### src/rtl/arm32_cpu_pkg.sv
// arm32_cpu_pkg: shared types, flag indices and condition evaluation for the arm32_cpu core
package arm32_cpu_pkg;
  typedef enum logic [3:0] {
    OP_AND, OP_EOR, OP_SUB, OP_RSB, OP_ADD, OP_ADC, OP_SBC, OP_RSC,
    OP_TST, OP_TEQ, OP_CMP, OP_CMN, OP_ORR, OP_MOV, OP_BIC, OP_MVN
  } op_t;
  typedef enum logic [3:0] {
    COND_EQ, COND_NE, COND_CS, COND_CC, COND_MI, COND_PL, COND_VS, COND_VC,
    COND_HI, COND_LS, COND_GE, COND_LT, COND_GT, COND_LE, COND_AL, COND_NV
  } cond_t;
  typedef enum logic [1:0] {SH_LSL, SH_LSR, SH_ASR, SH_ROR} shift_t;
  typedef enum logic [2:0] {RD_A, RD_B, EXEC, WB, DONE} state_t;
  localparam int N_IDX = 3;
  localparam int Z_IDX = 2;
  localparam int C_IDX = 1;
  localparam int V_IDX = 0;
  // Odd codes are the negation of the even code below them; AL/NV fall out as 1/0.
  function automatic logic cond_pass(input cond_t c, input logic [3:0] f);
    logic n, z, cy, v, base;
    n = f[N_IDX];
    z = f[Z_IDX];
    cy = f[C_IDX];
    v = f[V_IDX];
    base = c[3:1] == 3'd0 ? z :
           c[3:1] == 3'd1 ? cy :
           c[3:1] == 3'd2 ? n :
           c[3:1] == 3'd3 ? v :
           c[3:1] == 3'd4 ? cy & ~z :
           c[3:1] == 3'd5 ? n == v :
           c[3:1] == 3'd6 ? ~z & (n == v) : 1'b1;
    return base ^ c[0];
  endfunction
endpackage

### src/rtl/arm32_cpu_barrel_shifter.sv
// arm32_cpu_barrel_shifter: operand2 shifter/rotator with ARM carry-out semantics
module arm32_cpu_barrel_shifter
  import arm32_cpu_pkg::*;
(
  input  logic [31:0] val_in,
  input  logic [7:0]  amt,
  input  shift_t      kind,
  input  logic        cin,
  output logic [31:0] val_out,
  output logic        cout
);
  logic [32:0] lsl, lsr, asr;
  logic [31:0] ror;
  // The extra bit on each side catches the last bit shifted out, giving the carry for free.
  always_comb begin
    lsl = {1'b0, val_in} << amt;
    lsr = {val_in, 1'b0} >> amt;
    asr = $signed({val_in, 1'b0}) >>> amt;
    ror = 32'({val_in, val_in} >> amt[4:0]);
    val_out = amt == 8'd0 ? val_in :
              kind == SH_LSL ? lsl[31:0] :
              kind == SH_LSR ? lsr[32:1] :
              kind == SH_ASR ? asr[32:1] : ror;
    cout = amt == 8'd0 ? cin :
           kind == SH_LSL ? lsl[32] :
           kind == SH_LSR ? lsr[0] :
           kind == SH_ASR ? asr[0] : ror[31];
  end
endmodule

### src/rtl/arm32_cpu.sv
// arm32_cpu: multicycle ARM data-processing core, one instruction per reset-started run
module arm32_cpu
  import arm32_cpu_pkg::*;
(
  input  logic        clk,
  input  logic        rst_n,
  input  logic [31:0] instr,
  output logic        waiting,
  output logic [31:0] status_out,
  output logic [31:0] datapath_out
);
  state_t state, state_nx;
  logic [31:0] rf [16];
  logic [3:0] status, nzcv, nzcv_q;
  logic [31:0] a, b, x, y, res, sh_src, sh_val;
  logic [7:0] sh_amt;
  logic [32:0] sum;
  logic sh_c, sh_cout, rev, inv, cin, arith, is_cmp, pass;
  shift_t sh_kind;
  op_t op;
  logic unused_bits;
  assign unused_bits = ^instr[27:26];
  assign op = op_t'(instr[24:21]);
  assign sh_src = instr[25] ? {24'b0, instr[7:0]} : rf[instr[3:0]];
  assign sh_amt = instr[25] ? {3'b0, instr[11:8], 1'b0} :
                  instr[4] ? rf[instr[11:8]][7:0] : {3'b0, instr[11:7]};
  assign sh_kind = instr[25] ? SH_ROR : shift_t'(instr[6:5]);
  arm32_cpu_barrel_shifter u_shift (
    .val_in(sh_src), .amt(sh_amt), .kind(sh_kind), .cin(status[C_IDX]),
    .val_out(sh_val), .cout(sh_cout)
  );
  // Reverse subtracts swap operands; all subtracts feed the adder an inverted second operand.
  always_comb begin
    rev = op == OP_RSB || op == OP_RSC;
    inv = op inside {OP_SUB, OP_RSB, OP_SBC, OP_RSC, OP_CMP};
    arith = op inside {OP_SUB, OP_RSB, OP_ADD, OP_ADC, OP_SBC, OP_RSC, OP_CMP, OP_CMN};
    is_cmp = op inside {OP_TST, OP_TEQ, OP_CMP, OP_CMN};
    x = rev ? b : a;
    y = inv ? ~(rev ? a : b) : b;
    cin = op inside {OP_ADC, OP_SBC, OP_RSC} ? status[C_IDX] : op inside {OP_SUB, OP_RSB, OP_CMP};
    sum = {1'b0, x} + {1'b0, y} + 33'(cin);
    res = arith ? sum[31:0] :
          op inside {OP_AND, OP_TST} ? a & b :
          op inside {OP_EOR, OP_TEQ} ? a ^ b :
          op == OP_ORR ? a | b :
          op == OP_MOV ? b :
          op == OP_BIC ? a & ~b : ~b;
    nzcv = {res[31], res == 32'd0, arith ? sum[32] : sh_c,
            arith ? (x[31] == y[31]) && (sum[31] != x[31]) : status[V_IDX]};
    pass = cond_pass(cond_t'(instr[31:28]), status);
  end
  always_ff @(posedge clk or negedge rst_n)
    if (!rst_n) state <= RD_A;
    else state <= state_nx;
  always_comb begin
    state_nx = state;
    if (state != DONE) state_nx = state_t'(state + 3'd1);
  end
  always_ff @(posedge clk) begin
    if (state == RD_A) a <= rf[instr[19:16]];
    if (state == RD_B) begin
      b <= sh_val;
      sh_c <= sh_cout;
    end
    if (state == EXEC) begin
      datapath_out <= res;
      nzcv_q <= nzcv;
    end
    if (state == WB && pass) begin
      if (!is_cmp) rf[instr[15:12]] <= datapath_out;
      if (instr[20] || is_cmp) status <= nzcv_q;
    end
  end
  assign waiting = state == DONE;
  assign status_out = {status, 28'b0};
endmodule

### config.mk
export PLATFORM = asap7
export DESIGN_NAME = arm32_cpu
export DESIGN_NICKNAME = d
export VERILOG_FILES = /design/src/rtl/arm32_cpu_pkg.sv /design/src/rtl/arm32_cpu_barrel_shifter.sv /design/src/rtl/arm32_cpu.sv
export SDC_FILE = /design/constraint.sdc
export NUM_CORES = 1
export LEC_CHECK = 0
export CAP_MARGIN = 20
export CORE_ASPECT_RATIO = 1.1
export CORE_UTILIZATION = 51
export CORNER = WC
export CTS_BUF_LIST = BUFx16f_ASAP7_75t_R
export CTS_CLUSTER_SIZE = 24
export DETAILED_ROUTE_END_ITERATION = 6
export DONT_BUFFER_PORTS = 1
export GPL_TIMING_DRIVEN = 0
export PLACE_DENSITY = 0.79
export SLEW_MARGIN = 20
export SYNTH_ARGS = -nofsm -noshare
export SYNTH_HDL_FRONTEND = slang
export SYNTH_HIERARCHICAL = 1
export SYNTH_MINIMUM_KEEP_SIZE = 0
export SYNTH_SLANG_ARGS = --single-unit
### constraint.sdc
# times in ps, capacitances in fF
create_clock -name clk -period 2120 [get_ports clk]
set_clock_uncertainty 15 [all_clocks]
set_input_delay 212 -clock clk [delete_from_list [all_inputs] [get_ports clk]]
set_output_delay 212 -clock clk [all_outputs]
set_load 5 [all_outputs]
### asap7_excerpts/config.mk
# Some lines of asap7/config.mk
# A value set with ?= is a default, which the design's own settings replace.
export DONT_USE_CELLS          = *x1p*_ASAP7* *xp*_ASAP7*
export DONT_USE_CELLS          += SDF* ICG*
export IO_PLACER_H             ?= M4
export IO_PLACER_V             ?= M5
export MIN_ROUTING_LAYER       ?= M2
export MIN_CLK_ROUTING_LAYER   ?= M4
export MAX_ROUTING_LAYER       ?= M7
### asap7_excerpts/tech.lef
# Some lines of asap7/lef/asap7_tech_1x_201209.lef
LAYER M2
  TYPE ROUTING ;
  DIRECTION HORIZONTAL ;
  WIDTH 0.018 ;
  PITCH 0.045 0.036 ;
END M2
LAYER M3
  TYPE ROUTING ;
  DIRECTION VERTICAL ;
  PITCH 0.036 ;
  WIDTH 0.018 ;
END M3
LAYER M4
  TYPE ROUTING ;
  DIRECTION HORIZONTAL ;
  PITCH 0.048 ;
  WIDTH 0.024 ;
END M4
LAYER M5
  TYPE ROUTING ;
  DIRECTION VERTICAL ;
  PITCH 0.048 ;
  WIDTH 0.024 ;
END M5
LAYER M6
  TYPE ROUTING ;
  DIRECTION HORIZONTAL ;
  PITCH 0.064 ;
  WIDTH 0.032 ;
END M6
LAYER M7
  TYPE ROUTING ;
  DIRECTION VERTICAL ;
  PITCH 0.064 ;
  WIDTH 0.032 ;
  TYPE ROUTING ;
  DIRECTION VERTICAL ;
END M7
# Some lines of asap7/lef/asap7sc7p5t_28_R_1x_220121a.lef
SITE asap7sc7p5t
  CLASS CORE ;
  SIZE 0.054 BY 0.270 ;
END asap7sc7p5t
### asap7_excerpts/setRC.tcl
# Some lines of asap7/setRC.tcl
# kohm/um and fF/um, for estimates until the routed wires are extracted.
set_layer_rc -layer M2 -resistance 4.62311E-02 -capacitance 1.84542E-01
set_layer_rc -layer M3 -resistance 3.63251E-02 -capacitance 1.53955E-01
set_layer_rc -layer M4 -resistance 2.03083E-02 -capacitance 1.89434E-01
set_layer_rc -layer M5 -resistance 1.93005E-02 -capacitance 1.71593E-01
set_layer_rc -layer M6 -resistance 1.18619E-02 -capacitance 1.76146E-01
set_layer_rc -layer M7 -resistance 1.25311E-02 -capacitance 1.47030E-01
set_wire_rc -signal -resistance 3.23151E-02 -capacitance 1.73323E-01
set_wire_rc -clock -resistance 5.13971E-02 -capacitance 1.44549E-01
### asap7_excerpts/cells.lib
/* Excerpt of the cell library that the flow read, with its values unchanged. Cells: for some kinds
   of gate, the type with the most instances after synthesis of run 1. It also covers part of the
   worst setup path after layout of run 1. Some of that path's arcs have their delay table, with
   only the index points near the path's slews and loads. Where several tables fit an arc's edges,
   the slowest sets its delay; tables that set no delay on this path are left out. Units and nominal
   conditions, the same in each file, are given once. Other cells, attributes and tables are
   omitted. */
/* asap7/lib/NLDM/asap7sc7p5t_AO_RVT_SS_nldm_211120.lib.gz */
library (asap7sc7p5t_AO_RVT_SS_nldm_211120) {
  delay_model : table_lookup;
  capacitive_load_unit (1,ff);
  leakage_power_unit : "1pW";
  time_unit : "1ps";
  voltage_unit : "1V";
  nom_temperature : 100;
  nom_voltage : 0.63;
  operating_conditions (PVT_0P63V_100C) {
    process : 1;
    temperature : 100;
    voltage : 0.63;
  }
  lu_table_template (delay_template_7x7_x1) {
    variable_1 : input_net_transition;
    variable_2 : total_output_net_capacitance;
  }
  cell (AO21x1_ASAP7_75t_R) {
    area : 0.08748;
    leakage_power () {
      value : 1595.57;
    }
    pin (Y) {
      direction : output;
      function : "(A1 * A2) + (B)";
      max_capacitance : 46.08;
    }
    pin (A1) {
      direction : input;
      capacitance : 0.514506;
      rise_capacitance : 0.514506;
      fall_capacitance : 0.50706;
    }
    pin (A2) {
      direction : input;
      capacitance : 0.528252;
      rise_capacitance : 0.528014;
      fall_capacitance : 0.528252;
    }
    pin (B) {
      direction : input;
      capacitance : 0.529141;
      rise_capacitance : 0.525341;
      fall_capacitance : 0.529141;
    }
  }
  cell (AO221x1_ASAP7_75t_R) {
    area : 0.1458;
    pin (Y) {
      direction : output;
      function : "(A1 * A2) + (B1 * B2) + (C)";
      max_capacitance : 46.08;
      timing () {
        related_pin : "B1";
        timing_sense : positive_unate;
        timing_type : combinational;
        when : "(A1 * !A2 * B2 * !C)";
        cell_rise (delay_template_7x7_x1) {
          index_1 ("10, 20, 40");
          index_2 ("2.88, 5.76");
          values ( \
            "51.0602, 70.0077", \
            "54.1213, 73.0739", \
            "60.7578, 79.7477" \
          );
        }
      }
    }
    pin (A1) {
      direction : input;
      capacitance : 0.437155;
      rise_capacitance : 0.434319;
      fall_capacitance : 0.437155;
    }
    pin (A2) {
      direction : input;
      capacitance : 0.404668;
      rise_capacitance : 0.403759;
      fall_capacitance : 0.404668;
    }
    pin (B1) {
      direction : input;
      capacitance : 0.483656;
      rise_capacitance : 0.483545;
      fall_capacitance : 0.483656;
    }
    pin (B2) {
      direction : input;
      capacitance : 0.451061;
      rise_capacitance : 0.451061;
      fall_capacitance : 0.44697;
    }
    pin (C) {
      direction : input;
      capacitance : 0.447895;
      rise_capacitance : 0.443705;
      fall_capacitance : 0.447895;
    }
  }
}
/* asap7/lib/NLDM/asap7sc7p5t_INVBUF_RVT_SS_nldm_220122.lib.gz */
library (asap7sc7p5t_INVBUF_RVT_SS_nldm_211120) {
  lu_table_template (delay_template_7x7_x1) {
    variable_1 : input_net_transition;
    variable_2 : total_output_net_capacitance;
  }
  cell (BUFx2_ASAP7_75t_R) {
    area : 0.0729;
    leakage_power () {
      value : 1885.9;
    }
    pin (Y) {
      direction : output;
      function : "A";
      max_capacitance : 92.16;
    }
    pin (A) {
      direction : input;
      capacitance : 0.5065;
      rise_capacitance : 0.5065;
      fall_capacitance : 0.506375;
    }
  }
  cell (BUFx3_ASAP7_75t_R) {
    area : 0.08748;
    pin (Y) {
      direction : output;
      function : "A";
      max_capacitance : 92.16;
      timing () {
        related_pin : "A";
        timing_sense : positive_unate;
        timing_type : combinational;
        cell_fall (delay_template_7x7_x1) {
          index_1 ("5, 10, 20");
          index_2 ("2.88, 5.76, 11.52, 23.04");
          values ( \
            "28.1881, 33.8516, 43.8214, 62.7618", \
            "29.8185, 35.4588, 45.4512, 64.3912", \
            "33.4763, 39.1304, 49.1311, 68.0859" \
          );
        }
      }
    }
    pin (A) {
      direction : input;
      capacitance : 0.587707;
      rise_capacitance : 0.587656;
      fall_capacitance : 0.587707;
    }
  }
}
/* asap7/lib/NLDM/asap7sc7p5t_OA_RVT_SS_nldm_211120.lib.gz */
library (asap7sc7p5t_OA_RVT_SS_nldm_211120) {
  lu_table_template (delay_template_7x7_x1) {
    variable_1 : input_net_transition;
    variable_2 : total_output_net_capacitance;
  }
  cell (OA211x2_ASAP7_75t_R) {
    area : 0.11664;
    leakage_power () {
      value : 2244.72;
    }
    pin (Y) {
      direction : output;
      function : "(A1 * B * C) + (A2 * B * C)";
      max_capacitance : 92.16;
    }
    pin (A1) {
      direction : input;
      capacitance : 0.452518;
      rise_capacitance : 0.450054;
      fall_capacitance : 0.452518;
    }
    pin (A2) {
      direction : input;
      capacitance : 0.481403;
      rise_capacitance : 0.481403;
      fall_capacitance : 0.480953;
    }
    pin (B) {
      direction : input;
      capacitance : 0.364942;
      rise_capacitance : 0.364942;
      fall_capacitance : 0.359935;
    }
    pin (C) {
      direction : input;
      capacitance : 0.375156;
      rise_capacitance : 0.375156;
      fall_capacitance : 0.368269;
    }
  }
  cell (OAI21x1_ASAP7_75t_R) {
    area : 0.11664;
    pin (Y) {
      direction : output;
      function : "(!A1 * !A2) + (!B)";
      max_capacitance : 46.08;
      timing () {
        related_pin : "B";
        timing_sense : negative_unate;
        timing_type : combinational;
        when : "(!A1 * A2)";
        cell_rise (delay_template_7x7_x1) {
          index_1 ("20, 40, 80");
          index_2 ("1.44, 2.88");
          values ( \
            "16.0985, 20.9088", \
            "21.4782, 27.9025", \
            "28.4069, 37.5461" \
          );
        }
      }
    }
    pin (A1) {
      direction : input;
      capacitance : 1.02824;
      rise_capacitance : 1.02824;
      fall_capacitance : 1.01848;
    }
    pin (A2) {
      direction : input;
      capacitance : 0.874367;
      rise_capacitance : 0.874367;
      fall_capacitance : 0.872499;
    }
    pin (B) {
      direction : input;
      capacitance : 1.16756;
      rise_capacitance : 1.16664;
      fall_capacitance : 1.16756;
    }
  }
}
/* asap7/lib/NLDM/asap7sc7p5t_SIMPLE_RVT_SS_nldm_211120.lib.gz */
library (asap7sc7p5t_SIMPLE_RVT_SS_nldm_211120) {
  lu_table_template (delay_template_7x7_x1) {
    variable_1 : input_net_transition;
    variable_2 : total_output_net_capacitance;
  }
  cell (AND5x1_ASAP7_75t_R) {
    area : 0.11664;
    pin (Y) {
      direction : output;
      function : "(A * B * C * D * E)";
      max_capacitance : 368.64;
      timing () {
        related_pin : "B";
        timing_sense : positive_unate;
        timing_type : combinational;
        cell_rise (delay_template_7x7_x1) {
          index_1 ("20, 40, 80");
          index_2 ("5.76, 11.52");
          values ( \
            "90.4153, 128.225", \
            "95.0646, 132.838", \
            "103.938, 141.73" \
          );
        }
      }
    }
    pin (A) {
      direction : input;
      capacitance : 0.481024;
      rise_capacitance : 0.479277;
      fall_capacitance : 0.481024;
    }
    pin (B) {
      direction : input;
      capacitance : 0.433086;
      rise_capacitance : 0.433086;
      fall_capacitance : 0.423627;
    }
    pin (C) {
      direction : input;
      capacitance : 0.431762;
      rise_capacitance : 0.431762;
      fall_capacitance : 0.420615;
    }
    pin (D) {
      direction : input;
      capacitance : 0.431474;
      rise_capacitance : 0.431474;
      fall_capacitance : 0.420947;
    }
    pin (E) {
      direction : input;
      capacitance : 0.469494;
      rise_capacitance : 0.469494;
      fall_capacitance : 0.456673;
    }
  }
  cell (FAx1_ASAP7_75t_R) {
    area : 0.20412;
    pin (CON) {
      direction : output;
      function : "(!A * !B) + (!A * !CI) + (!B * !CI)";
      max_capacitance : 46.08;
      timing () {
        related_pin : "CI";
        timing_sense : negative_unate;
        timing_type : combinational;
        when : "(A * !B)";
        cell_fall (delay_template_7x7_x1) {
          index_1 ("20, 40");
          index_2 ("0.72, 1.44");
          values ( \
            "24.8813, 31.3667", \
            "31.6799, 38.2585" \
          );
        }
      }
    }
    pin (SN) {
      direction : output;
      function : "(A * B * !CI) + (A * !B * CI) + (!A * B * CI) + (!A * !B * !CI)";
      max_capacitance : 46.08;
    }
    pin (A) {
      direction : input;
      capacitance : 1.68142;
      rise_capacitance : 1.68142;
      fall_capacitance : 1.67812;
    }
    pin (B) {
      direction : input;
      capacitance : 1.83977;
      rise_capacitance : 1.83875;
      fall_capacitance : 1.83977;
    }
    pin (CI) {
      direction : input;
      capacitance : 1.3961;
      rise_capacitance : 1.3915;
      fall_capacitance : 1.3961;
    }
  }
  cell (NAND2x1_ASAP7_75t_R) {
    area : 0.08748;
    leakage_power () {
      value : 1019.9;
    }
    pin (Y) {
      direction : output;
      function : "(!A) + (!B)";
      max_capacitance : 46.08;
    }
    pin (A) {
      direction : input;
      capacitance : 0.924899;
      rise_capacitance : 0.924899;
      fall_capacitance : 0.89242;
    }
    pin (B) {
      direction : input;
      capacitance : 0.924444;
      rise_capacitance : 0.924352;
      fall_capacitance : 0.924444;
    }
  }
  cell (NOR3x1_ASAP7_75t_R) {
    area : 0.16038;
    pin (Y) {
      direction : output;
      function : "(!A * !B * !C)";
      max_capacitance : 46.08;
      timing () {
        related_pin : "A";
        timing_sense : negative_unate;
        timing_type : combinational;
        cell_fall (delay_template_7x7_x1) {
          index_1 ("20, 40, 80, 160");
          index_2 ("0.72, 1.44, 2.88, 5.76");
          values ( \
            "17.1433, 20.8704, 28.2266, 42.3825", \
            "22.7347, 27.818, 35.7612, 49.8393", \
            "30.8002, 37.7588, 48.6215, 65.2838", \
            "42.8086, 52.0027, 67.1343, 89.6422" \
          );
        }
      }
    }
    pin (A) {
      direction : input;
      capacitance : 1.23665;
      rise_capacitance : 1.23665;
      fall_capacitance : 1.23195;
    }
    pin (B) {
      direction : input;
      capacitance : 1.19875;
      rise_capacitance : 1.16281;
      fall_capacitance : 1.19875;
    }
    pin (C) {
      direction : input;
      capacitance : 1.15363;
      rise_capacitance : 1.11065;
      fall_capacitance : 1.15363;
    }
  }
  cell (OR4x1_ASAP7_75t_R) {
    area : 0.10206;
    pin (Y) {
      direction : output;
      function : "(A) + (B) + (C) + (D)";
      max_capacitance : 46.08;
      timing () {
        related_pin : "D";
        timing_sense : positive_unate;
        timing_type : combinational;
        cell_fall (delay_template_7x7_x1) {
          index_1 ("20, 40");
          index_2 ("5.76, 11.52, 23.04");
          values ( \
            "92.8381, 122.403, 178.752", \
            "96.0238, 125.631, 181.93" \
          );
        }
      }
    }
    pin (A) {
      direction : input;
      capacitance : 0.553988;
      rise_capacitance : 0.553988;
      fall_capacitance : 0.55117;
    }
    pin (B) {
      direction : input;
      capacitance : 0.50988;
      rise_capacitance : 0.503481;
      fall_capacitance : 0.50988;
    }
    pin (C) {
      direction : input;
      capacitance : 0.505853;
      rise_capacitance : 0.497947;
      fall_capacitance : 0.505853;
    }
    pin (D) {
      direction : input;
      capacitance : 0.524946;
      rise_capacitance : 0.515291;
      fall_capacitance : 0.524946;
    }
  }
}
# The excerpt's cells in the synthesized netlist of run 1
[synth_cell_usage] cell_type="NAND2x1" n=903 total_area_um2=78.994
[synth_cell_usage] cell_type="OA211x2" n=775 total_area_um2=90.396
[synth_cell_usage] cell_type="BUFx2" n=647 total_area_um2=47.166
[synth_cell_usage] cell_type="AO21x1" n=643 total_area_um2=56.250
[synth_cell_usage] cell_type="AO221x1" n=98 total_area_um2=14.288
[synth_cell_usage] cell_type="OAI21x1" n=80 total_area_um2=9.331
[synth_cell_usage] cell_type="OR4x1" n=56 total_area_um2=5.715
[synth_cell_usage] cell_type="BUFx3" n=29 total_area_um2=2.537
[synth_cell_usage] cell_type="NOR3x1" n=17 total_area_um2=2.726
[synth_cell_usage] cell_type="AND5x1" n=9 total_area_um2=1.050
[synth_cell_usage] cell_type="FAx1" n=2 total_area_um2=0.408
[synth_cell_usage] cell_type="other types (39)" n=3328 total_area_um2=439.762
[synth_cell_usage] cell_type="all cells" n=6587 total_area_um2=748.625

# Cell delays on the worst setup path of the routed design of run 1
# Loads are pin plus wire capacitance. Wire resistance can move a delay away from a plain table lookup.
[layout_launch] path_type="input to register" input_arrival_ps=212.0
[layout_arcs] cell_type="BUFx3" arc="A to Y" edges="fall to fall" wire_delay_in_ps=0.0 input_slew_ps=0.1 load_cap_fF=7.39 arc_delay_ps=34.3 t_out_ps=246.3
[layout_arcs] cell_type="OAI21x1" arc="B to Y" edges="fall to rise" wire_delay_in_ps=0.9 input_slew_ps=33.9 load_cap_fF=2.31 arc_delay_ps=23.4 t_out_ps=270.5
[layout_arcs] cell_type="BUFx6f" arc="A to Y" edges="rise to rise" wire_delay_in_ps=0.1 input_slew_ps=44.6 load_cap_fF=10.42 arc_delay_ps=41.6 t_out_ps=312.2
[layout_arcs] cell_type="NAND2x2" arc="B to Y" edges="rise to fall" wire_delay_in_ps=3.5 input_slew_ps=35.3 load_cap_fF=5.99 arc_delay_ps=29.4 t_out_ps=345.1
[layout_arcs] cell_type="BUFx6f" arc="A to Y" edges="fall to fall" wire_delay_in_ps=0.3 input_slew_ps=38.3 load_cap_fF=11.81 arc_delay_ps=43.5 t_out_ps=388.9
[layout_arcs] cell_type="BUFx2" arc="A to Y" edges="fall to fall" wire_delay_in_ps=1.4 input_slew_ps=29.0 load_cap_fF=12.33 arc_delay_ps=64.3 t_out_ps=454.6
[layout_arcs] cell_type="BUFx2" arc="A to Y" edges="fall to fall" wire_delay_in_ps=1.6 input_slew_ps=72.0 load_cap_fF=10.56 arc_delay_ps=73.2 t_out_ps=529.5
[layout_arcs] cell_type="OR3x1" arc="B to Y" edges="fall to fall" wire_delay_in_ps=0.6 input_slew_ps=63.9 load_cap_fF=0.48 arc_delay_ps=52.5 t_out_ps=582.6
[layout_arcs] cell_type="OA211x2" arc="C to Y" edges="fall to fall" wire_delay_in_ps=0.0 input_slew_ps=17.1 load_cap_fF=0.86 arc_delay_ps=56.8 t_out_ps=639.4
[layout_arcs] cell_type="INVx1" arc="A to Y" edges="fall to rise" wire_delay_in_ps=0.1 input_slew_ps=21.1 load_cap_fF=1.54 arc_delay_ps=21.0 t_out_ps=660.5
[layout_arcs] cell_type="FAx1" arc="CI to CON" edges="rise to fall" wire_delay_in_ps=0.1 input_slew_ps=27.9 load_cap_fF=0.68 arc_delay_ps=27.2 t_out_ps=687.9
[layout_arcs] cell_type="INVx1" arc="A to Y" edges="fall to rise" wire_delay_in_ps=0.0 input_slew_ps=35.1 load_cap_fF=3.84 arc_delay_ps=41.0 t_out_ps=728.9
[layout_arcs] cell_type="(+2 left out)"
[layout_arcs] cell_type="AO211x2" arc="C to Y" edges="rise to rise" wire_delay_in_ps=0.1 input_slew_ps=33.3 load_cap_fF=0.62 arc_delay_ps=37.1 t_out_ps=850.5
[layout_arcs] cell_type="OA21x2" arc="B to Y" edges="rise to rise" wire_delay_in_ps=0.0 input_slew_ps=16.8 load_cap_fF=2.26 arc_delay_ps=37.6 t_out_ps=888.2
[layout_arcs] cell_type="AND3x1" arc="A to Y" edges="rise to rise" wire_delay_in_ps=0.3 input_slew_ps=25.1 load_cap_fF=2.31 arc_delay_ps=49.8 t_out_ps=938.2
[layout_arcs] cell_type="NOR3x1" arc="A to Y" edges="rise to fall" wire_delay_in_ps=0.4 input_slew_ps=42.8 load_cap_fF=1.47 arc_delay_ps=28.6 t_out_ps=967.2
[layout_arcs] cell_type="OR4x1" arc="D to Y" edges="fall to fall" wire_delay_in_ps=0.3 input_slew_ps=32.9 load_cap_fF=5.81 arc_delay_ps=93.9 t_out_ps=1061.5
[layout_arcs] cell_type="AO21x1" arc="A1 to Y" edges="fall to fall" wire_delay_in_ps=2.4 input_slew_ps=76.1 load_cap_fF=4.01 arc_delay_ps=66.3 t_out_ps=1130.2
[layout_arcs] cell_type="XOR2x2" arc="B to Y" edges="fall to rise" wire_delay_in_ps=0.5 input_slew_ps=50.4 load_cap_fF=0.84 arc_delay_ps=60.0 t_out_ps=1190.7
[layout_arcs] cell_type="AO221x1" arc="B1 to Y" edges="rise to rise" wire_delay_in_ps=0.1 input_slew_ps=16.7 load_cap_fF=3.17 arc_delay_ps=54.7 t_out_ps=1245.5
[layout_arcs] cell_type="AND5x1" arc="C to Y" edges="rise to rise" wire_delay_in_ps=0.6 input_slew_ps=56.4 load_cap_fF=0.65 arc_delay_ps=66.3 t_out_ps=1312.4
[layout_arcs] cell_type="AND5x1" arc="B to Y" edges="rise to rise" wire_delay_in_ps=0.1 input_slew_ps=24.5 load_cap_fF=0.63 arc_delay_ps=57.8 t_out_ps=1370.2
[layout_arcs] cell_type="AO32x1" arc="A3 to Y" edges="rise to rise" wire_delay_in_ps=0.1 input_slew_ps=23.8 load_cap_fF=0.66 arc_delay_ps=36.9 t_out_ps=1407.2
[layout_arcs] cell_type="BUFx3" arc="A to Y" edges="rise to rise" wire_delay_in_ps=0.0 input_slew_ps=22.6 load_cap_fF=0.64 arc_delay_ps=25.9 t_out_ps=1433.2
[layout_path_end] arrival_time_ps=1433.2 t_required_ps=2196.3 setup_slack_ps=763.1

==> impl_results.md, run 1 <==
* Status: finished clean
* Startpoint types: input port
* Element type at the critical path end: flop
* Clock power share at 0.238
* Final setup fails at 0
* Comb power frac at 0.443
* Remaining global-route overflow at 0
* Worst R2R End: nzcv_q[2]
* Crit path max-delay family: simple AND/OR/NAND/NOR gates
* CTS tree: done
* Worst EP arrival at 1433 ps
* CP Data Required Time at 2196 ps
* Initial Utilization at 0.513
* CTS Buf Count at 38
* Area contributors post-synth: DFFHQNx1, OA211x2, NAND2x1
* Least-Margin Pin Slew at 199 ps
* Async S/R FF share, synth at 0.00485
* Hold crit path type: input port to asynchronous set/reset pin
* Sequential share of power at 0.319
* Yosys top cell by area: DFFHQNx1
* CTS Hold Bufs at 0
* Number of diodes at 0
* Reg2reg setup slack at 1031 ps
* Routed M2 length at 7.46 mm
* Die area at 1630 µm²
* Worst reg-to-reg path cell count at 20
* Power Density at 1250 nW/µm²
* Post-place setup slack at 681 ps
* Post-synth cell types at 50
* All-Layer GR Usage at 0.210
* DR iter-0 viols at 2612
* GPL Wtd Cong at 0.765
* Post-route minimum period at 1357 ps
* Crit Path Class: input port to flop
* 1st-pass router iterations at 6
* ANT nets after route at 0
* CP Max Fanout at 10
* Post-CTS setup buffer count at 0
* Layout cell share with drive strength beyond 1 at 0.400
* Number of nets in the layout at 6692
* Most used cell, CP: INVx1
* Sw Share at 0.386
* Via density at 10.4
* Gate Count Post-Synth at 6587
* Maximum root-to-sink buffer count at 3
* Detailed-route DRC error count at 0
* Cts repair resizes at 0
* Dpl hpwl at 23.6 mm
* Int Pwr at 0.000588 W
* Core Area at 1460 µm²
* Die Y at 42.2 µm
* Netlist Area Pre-Place at 749 µm²
* Largest net degree at the start of global routing at 25
* Max_cap viols at 0
* Worst r2r src: status[1]
* First-pass GRT wire length at 40.6 mm
* Final hold violations at 0
* Cell Rows at 148
* WL/cell at 4.30 µm
* Sequential fraction of the synthesis area at 0.241
* DR WL M3 at 13.4 mm
* Routed M4 length at 6.33 mm
* Setup_tns at 0 ps
* Bufs and invs on worst path at 9
* Worst path slowest cell: OR4x1
* Static Leakage at 9510 nW
* FF+latch count, synth at 619
* Dpl cells at 6987
* Top cell type's share of synthesized area at 0.240
* Total Routed Length at 30.3 mm
* Boundary Pins at 99
* Slew HR at 0.377
* Total vias in the final route at 73.2k
* Die W at 38.5 µm
* F_max at 737 MHz
* Worst ir drop on vdd at 0.774 mV
* Post-Syn Area per Cell at 0.114 µm²
* Switching power at 0.000376 W
* H-tree depth at 2
* Post-route insts no fill at 7057
* Root buf cell: BUFx16f
* Unrepaired setup endpoints after global routing: false
* Skew-Pair Late Insertion Delay at 122 ps
* Vias in the first global route at 59.6k
* Yosys warning total at 33
* Clock-pin slew on the worst setup and hold paths at 23 ps
* IO buf count at 0
* Slew Viols, Final at 0
* Worst setup slack after layout at 763 ps
* Syn-to-layout area delta at 4.04%
* Sink Count at 619
* Final period util at 0.640
* Dominant synthesized flop cell: DFFHQNx1
* Crit-path max cell delay at 94 ps
## registers in the layout, summed over array words and instances, names as in the netlist
name          count
status            4
a                32
datapath_out     32
state             3
rf              512
sh_c              1
b                32
nzcv_q            3
## routing by layer
metal / GRT usage / part of all wire / vias up
M3: 0.404 / 0.44 / 9780
M5: 0.108 / 0.091 / 231
M7: 0.00516 / 0.0036 / -
M4: 0.119 / 0.21 / 2215
M1: - / - / 23700
M6: 0.00808 / 0.0093 / 41
M2: 0.401 / 0.25 / 37300
## per-stage QoR
step            util  hold WS [ps]  cell area (µm²)  power, W
6_report       0.534          45.8              779  0.000974
5_1_grt        0.534          36.8              779  0.000982
4_1_cts        0.534          35.1              779  0.000954
3_5_place_dp   0.522          65.7              761  0.000733
3_3_place_gp   0.522          63.5              761  0.000730
2_1_floorplan      -          60.8              750  0.000655
## power groups by stage
stage,Clock (W),Combinational (W),Sequential [W]
6_report,0.000232,0.000431,0.000311
5_1_grt,0.000237,0.000434,0.000311
4_1_cts,0.000228,0.000415,0.000311
3_5_place_dp,0,0.000414,0.000320
3_3_place_gp,0,0.000410,0.000319
2_1_floorplan,0,0.000337,0.000318
## logic make-up after synthesis
group                      share of synthesized area
AOI/OAI and AO/OA                              0.400
and+or+nand+nor                                0.241
buffers and inverters                         0.0997
DFF                                            0.241
xor gates and xnor gates                      0.0169
adders and majority gates                   0.000721
other                                       0.000117
## worst max path at each step
stage / depth (start not counted) / startpoint / end / slack [ps]
CTS: 26 / instr[24] / nzcv_q[2] / 805
finish: 26 / instr[24] / nzcv_q[2] / 763
floorplan: 26 / instr[24] / nzcv_q[2] / 826
global route: 26 / instr[24] / nzcv_q[2] / 756
detailed placement: 26 / instr[24] / nzcv_q[2] / 681
global placement: 26 / instr[24] / nzcv_q[2] / 687
## synthesized netlist by cell type, drive strengths merged, types with 41 or more instances
cell,n
NAND2,906
OA211,775
OA21,742
BUF,697
AO21,643
DFFHQN,616
INV,494
OR3,446
AND3,173
NOR2,146
AND2,144
AO221,98
OAI21,80
XNOR2,69
AOI21,60
OR2,56
OR4,56
AO32,43
AO22,41
## area by class of cell
cell class / instances / area [µm²]
tie cells: 31 / 1.36
well taps: 371 / 10.8
fillers: 7727 / 680
multi-input cells: 4775 / 493
inverters: 494 / 21.6
clock inverters: 25 / 3.73
plain buffers: 697 / 53.0
flip-flops and latches: 619 / 181
clock buffers: 45 / 14.4
## placed cells by master, fill, tap and decap left out, drive strengths merged, types with 20 or more instances in the layout
cell type	count
NAND2	906
AND2	144
AO221	98
INV	513
TIELO	28
OR4	56
OAI21	80
AO32	43
OR3	446
AND3	173
OA21	742
AND4	37
XNOR2	69
OA211	775
AOI211	37
OA31	20
BUF	742
NOR2	146
DFFHQN	616
OR2	56
AOI221	20
AO22	41
AO21	643
AOI21	60
No activity file was read; power rests on OpenSTA's default activity.
==> inputs of run 2 (changes only) <==
Clock period 2120 ps to 1290 ps, I/O delays scaled along.
==> run 2 against run 1 <==
- via count about the same
- non-clock buffer count up 2
- worst setup slack lost 750 ps
- critical path depth stayed put
- combinational power rose by 63%
- routed wire length hardly changed
- global-route usage unchanged
- clock power up 64%
==> impl_results.md, run 2 (synthesis gave the netlist of run 1 again) <==
* Status: finished clean
* Remaining global-route overflow at 0 (unchanged)
* Power Density at 2050 nW/µm² (+64%)
* Die Y at 42.2 µm (unchanged)
* Boundary Pins at 99 (unchanged)
* F_max at 786 MHz
* Root buf cell: BUFx16f
* Post-CTS setup buffer count at 0 (unchanged)
* Syn-to-layout area delta at 4.06% (about the same)
* CP Max Fanout at 10 (unchanged)
* Setup_tns at 0 ps (unchanged)
* Static Leakage at 9520 nW (about the same)
* Vias in the first global route at 59.6k (+0.020%)
* Startpoint types: input port
* Maximum root-to-sink buffer count at 3 (unchanged)
* ANT nets after route at 0 (unchanged)
* IO buf count at 0 (unchanged)
* Initial Utilization at 0.513 (unchanged)
* Number of nets in the layout at 6694 (+0.030%)
* Unrepaired setup endpoints after global routing: false
* First-pass GRT wire length at 40.6 mm (about the same)
* 1st-pass router iterations at 6 (unchanged)
* CTS Buf Count at 38 (unchanged)
* Skew-Pair Late Insertion Delay at 123 ps (about the same)
* CP Data Required Time at 1367 ps (-829 ps)
* Number of diodes at 0 (unchanged)
* Hold crit path type: input port to asynchronous set/reset pin
* All-Layer GR Usage at 0.210 (unchanged)
* Reg2reg setup slack at 201 ps (-831 ps)
* Total Routed Length at 30.3 mm (about the same)
* Max reg flops at 512 (unchanged)
* Largest net degree at the start of global routing at 25 (unchanged)
* Clock-pin slew on the worst setup and hold paths at 23 ps (about the same)
* Die area at 1630 µm² (unchanged)
* Worst ir drop on vdd at 1.27 mV (+65%)
* WL/cell at 4.29 µm (-0.11%)
* Post-place setup slack at -65.7 ps (-747 ps)
* Least-Margin Pin Slew at 200 ps (+0.871 ps)
* Sink Count at 619 (unchanged)
* CTS Hold Bufs at 2 (+2)
* Fillcell total at 7730 (+0.039%)
* Crit Path Class: input port to flop
* Slew HR at 0.375 (-0.00272)
* Commonest non-fill, non-tap cells in the layout: NAND2x1, OA211x2, OA21x2, BUFx2, AO21x1
* Core Area at 1460 µm² (unchanged)
* Commonest non-fill, non-tap cell in the layout: NAND2x1
* Cell Rows at 148 (unchanged)
* Worst reg-to-reg path cell count at 20 (unchanged)
* Element type at the critical path end: flop
* Final period util at 0.987
* Slew Viols, Final at 0 (unchanged)
* CTS tree: done
* Final setup fails at 0 (unchanged)
* Total vias in the final route at 73.2k (-0.070%)
* Cts repair resizes at 0 (unchanged)
* Detailed-route DRC error count at 0 (unchanged)
* Dpl hpwl at 23.6 mm (unchanged)
* Max_cap viols at 0 (unchanged)
* GPL Wtd Cong at 0.765 (unchanged)
* Worst setup slack after layout at 17.0 ps (-746 ps)
* DR iter-0 viols at 2689 (+2.9%)
* Final hold violations at 0 (unchanged)
* H-tree depth at 2 (unchanged)
* Worst R2R End: nzcv_q[2]
* Worst r2r src: status[1]
* Layout cell share with drive strength beyond 1 at 0.401 (about the same)
* Post-route minimum period at 1273 ps
* Die W at 38.5 µm (unchanged)
* Worst EP arrival at 1350 ps (-83 ps)
* Via density at 10.4 (about the same)
## run 2: changes by cell type in the layout (fill, tap and decap cells not counted), sizes merged
cell and delta:
BUF +2
## run 2: report_power, final
part	total [W]	switching, W	internal [W]	leakage, nW
logic	0.000704	0.000416	0.000280	7360
registers	0.000509	0.0000178	0.000490	1790
clock network	0.000381	0.000184	0.000196	360
total	0.00159	0.000618	0.000966	9520
## run 2: final cells by class
cell class                      count  area, µm²  share of cell area
Multi-Input combinational cell   4775        493               0.633
Sequential cell                   619        181               0.232
Buffer                            697       53.0              0.0681
Inverter                          494       21.6              0.0278
Clock buffer                       45       14.4              0.0185
Tap cell                          371       10.8              0.0139
Clock inverter                     25       3.73             0.00479
Tie cell                           31       1.36             0.00174
Timing Repair Buffer                2      0.146            0.000187
## run 2: per-stage QoR
| step | std cells | util | hold slack [ps] | power [W] | area, µm² |
|---|---|---|---|---|---|
| final | 7059 | 0.534 | 9.82 | 0.00159 | 779 |
| after global routing | 7059 | 0.534 | 4.54 | 0.00161 | 779 |
| after CTS | 7059 | 0.534 | 1.52 | 0.00156 | 779 |
| after detailed placement | 6987 | 0.522 | 65.7 | 0.00120 | 761 |
| after global placement | 6987 | 0.522 | 63.5 | 0.00119 | 761 |
| after floorplan | 6616 | - | 60.8 | 0.00107 | 750 |
## run 2: worst max-delay path, cell delays in order
cell     delay, ps
BUFx3           34
OAI21x1         23
BUFx6f          42
NAND2x2         30
BUFx6f          44
BUFx2           64
BUFx2           73
OR3x1           52
OA211x2         57
INVx1           21
FAx1            27
INVx1           41
FAx1            56
INVx1           28
AO211x2         37
OA21x2          38
AND3x1          49
NOR3x1          27
OR4x1           93
AO21x1          67
XOR2x2          60
AO221x1         56
AND5x1          67
AND5x1          58
AO32x1          37
BUFx3           26
## run 2: metal layers
layer	vias up	wire, µm	track usage
M6	44	286	0.00808
M4	2209	6320	0.119
M5	224	2740	0.107
M3	9841	13400	0.404
M1	23700	-	-
M7	-	91	0.00516
M2	37200	7450	0.401
## run 2: worst max-delay path by stage
stage | start | to | slack (ps) | depth (start not counted)
after floorplan | instr[24] | nzcv_q[2] | 79 | 26
after global placement | instr[24] | nzcv_q[2] | -60 | 26
after detailed placement | instr[24] | nzcv_q[2] | -66 | 26
after CTS | instr[24] | nzcv_q[2] | 58 | 26
after global routing | instr[24] | nzcv_q[2] | 9 | 26
final | instr[24] | nzcv_q[2] | 17 | 26
==> inputs of run 3 (changes only) <==
Settings changed: CTS_BUF_LIST BUFx16f_ASAP7_75t_R to not set, PLACE_DENSITY 0.79 to 0.78, SKIP_CTS_REPAIR_TIMING set to 1.
==> run 3 against run 2 <==
- routed wire length grew 0.48%
- worst hold slack gained 15 ps
- non-clock buffer count grew 2
- highest routed layer unchanged
- via count grew 0.15%
- worst setup slack gained 33 ps
- sequential share of layout area is essentially flat
- die area is the same
- register-to-register slack lost 10 ps
- flip-flop and latch count is the same
==> impl_results.md, run 3 (synthesis gave the netlist of run 1 again) <==
* Status: finished clean
* Sink Count at 619 (unchanged)
* WL/cell at 4.31 µm (+0.48%)
* Crit path max-delay family: simple AND/OR/NAND/NOR gates
* Startpoint types: input port
* Reg2reg setup slack at 191 ps (-10 ps)
* Number of nets in the layout at 6696 (+0.030%)
* Least-Margin Pin Slew at 201 ps (+1.20 ps)
* Worst reg-to-reg path cell count at 20 (unchanged)
* Dpl hpwl at 23.6 mm (+0.32%)
* Detailed-route DRC error count at 0 (unchanged)
* Worst ir drop on vdd at 1.16 mV (-8.7%)
* Die area at 1630 µm² (unchanged)
* DR WL M3 at 13.5 mm (+0.46%)
* Routed M4 length at 6.28 mm (-0.77%)
* Post-route insts no fill at 7059 (unchanged)
* Number of diodes at 0 (unchanged)
* 1st-pass router iterations at 5 (-1)
* Worst path slowest cell: OR4x1
* Worst setup path end: nzcv_q[2]
* Skew-Pair Late Insertion Delay at 155 ps (+32 ps)
* IO buf count at 0 (unchanged)
* Post-route minimum period at 1240 ps (-32.7 ps)
* Clock-pin slew on the worst setup and hold paths at 22 ps (about the same)
* Element type at the critical path end: flop
* CP Max Fanout at 10 (unchanged)
* DR iter-0 viols at 2798 (+4.1%)
* Max reg flops at 512 (unchanged)
* Syn-to-layout area delta at 4.03% (about the same)
* Commonest non-fill, non-tap cell in the layout: NAND2x1
* Most used cell, CP: INVx1
* Worst R2R End: nzcv_q[2]
* Bufs and invs on worst path at 9 (unchanged)
* Crit Path Class: input port to flop
* Vias in the first global route at 59.6k (+0.010%)
* Root buf cell: BUFx8
* All-Layer GR Usage at 0.212 (+0.00107)
* Final hold violations at 0 (unchanged)
* Boundary Pins at 99 (unchanged)
* Core Area at 1460 µm² (unchanged)
* Remaining global-route overflow at 0 (unchanged)
* Post-route cell area at 779 µm² (about the same)
* First-pass GRT wire length at 40.8 mm (+0.47%)
* Dpl cells at 6987 (unchanged)
* Final period util at 0.962 (-0.0253)
* GPL Wtd Cong at 0.763 (-0.29%)
* H-tree depth at 2 (unchanged)
* Initial Utilization at 0.513 (unchanged)
* Power Density at 2060 nW/µm² (+0.58%)
* Via density at 10.4 (+0.15%)
* ANT nets after route at 0 (unchanged)
* Total Routed Length at 30.4 mm (+0.48%)
* Slew Viols, Final at 0 (unchanged)
* Final setup fails at 0 (unchanged)
* Layout cell share with drive strength beyond 1 at 0.401 (unchanged)
* Maximum root-to-sink buffer count at 3 (unchanged)
* CP Data Required Time at 1394 ps (+27 ps)
* F_max at 806 MHz (+2.6%)
* Crit-path max cell delay at 91 ps (-2 ps)
* Stages on the worst setup path at 26 (unchanged)
* Placed Area at 761 µm² (unchanged)
* Total vias in the final route at 73.3k (+0.15%)
* Final Power at 0.00160 W (+0.55%)
* Unrepaired setup endpoints after global routing: false
* Worst EP arrival at 1345 ps (-5 ps)
* Worst r2r src: status[1]
* Hold crit path type: input port to asynchronous set/reset pin
* Cell Rows at 148 (unchanged)
* Die Y at 42.2 µm (unchanged)
* Routed M2 length at 7.58 mm (+1.7%)
* Max_cap viols at 0 (unchanged)
* Static Leakage at 9530 nW (+0.12%)
* Slew HR at 0.371 (-0.00376)
* Die W at 38.5 µm (unchanged)
* CP startpoint: instr[24]
* Commonest non-fill, non-tap cells in the layout: NAND2x1, OA211x2, OA21x2, BUFx2, AO21x1
* Largest net degree at the start of global routing at 25 (unchanged)
* CTS Buf Count at 38 (unchanged)
* CTS tree: done
==> run 3: changes by cell type in the layout (fill, tap and decap cells not counted), sizes merged <==
| cell | delta |
|---|---|
| BUF | +15 |
| INV | -12 |
| CKINVDC | -3 |
==> run 3: worst min-delay path by stage <==
stage / from / end / depth (start not counted)
floorplan: datapath_out[2] / datapath_out[2] / 1
global placement: datapath_out[11] / datapath_out[11] / 1
detailed placement: datapath_out[11] / datapath_out[11] / 1
CTS: rst_n / state[1] / 0
global route: rst_n / state[1] / 4
finish: rst_n / state[1] / 4
==> run 3: where the power goes <==
group / internal [W] / switching, W / leakage [nW] / total, W
Sequential: 0.000490 / 0.0000177 / 1790 / 0.000509
Clock: 0.000211 / 0.000177 / 369 / 0.000389
Combinational: 0.000280 / 0.000417 / 7360 / 0.000705
==> run 3: final cells by class <==
| type | instances | area, µm² |
|---|---|---|
| clock inverters | 10 | 1.78 |
| fillers | 7702 | 680 |
| well taps | 371 | 10.8 |
| repair buffers | 4 | 0.292 |
| inverters | 494 | 21.6 |
| multi-input cells | 4775 | 493 |
| flip-flops and latches | 619 | 181 |
| clock buffers | 58 | 16.0 |
| tie cells | 31 | 1.36 |
| plain buffers | 697 | 53.0 |
==> run 3: worst register-to-register path, stage by stage, from the launching register on <==
cell and delay (ps):
DFFHQNx1 89, INVx1 81, NAND2x1 50, AO21x1 36, OA21x2 37, FAx1 26
INVx1 41, FAx1 56, INVx1 28, AO211x2 38, OA21x2 38, AND3x1 51
NOR3x1 28, OR4x1 92, AO21x1 66, XOR2x2 61, AO221x1 56, AND5x1 67
AND5x1 58, AO32x1 37, BUFx3 26
==> run 3: metal layers <==
metal,part of all wire,global-route usage,up-vias
M1,-,-,23700
M2,0.25,0.402,37400
M3,0.44,0.409,9700
M4,0.21,0.120,2206
M5,0.088,0.103,248
M6,0.0083,0.00568,77
M7,0.0065,0.0104,-
==> run 3: per-stage QoR <==
step           setup slack, ps  setup TNS, ps  utilization  hold WS, ps
2_1_floorplan             79.0              0            -         60.8
3_3_place_gp             -62.4          -62.4        0.522         63.6
3_5_place_dp             -65.3          -65.3        0.522         64.0
4_1_cts                   81.6              0        0.534        -72.7
5_1_grt                   45.8              0        0.534         22.8
6_report                  49.6              0        0.534         25.0
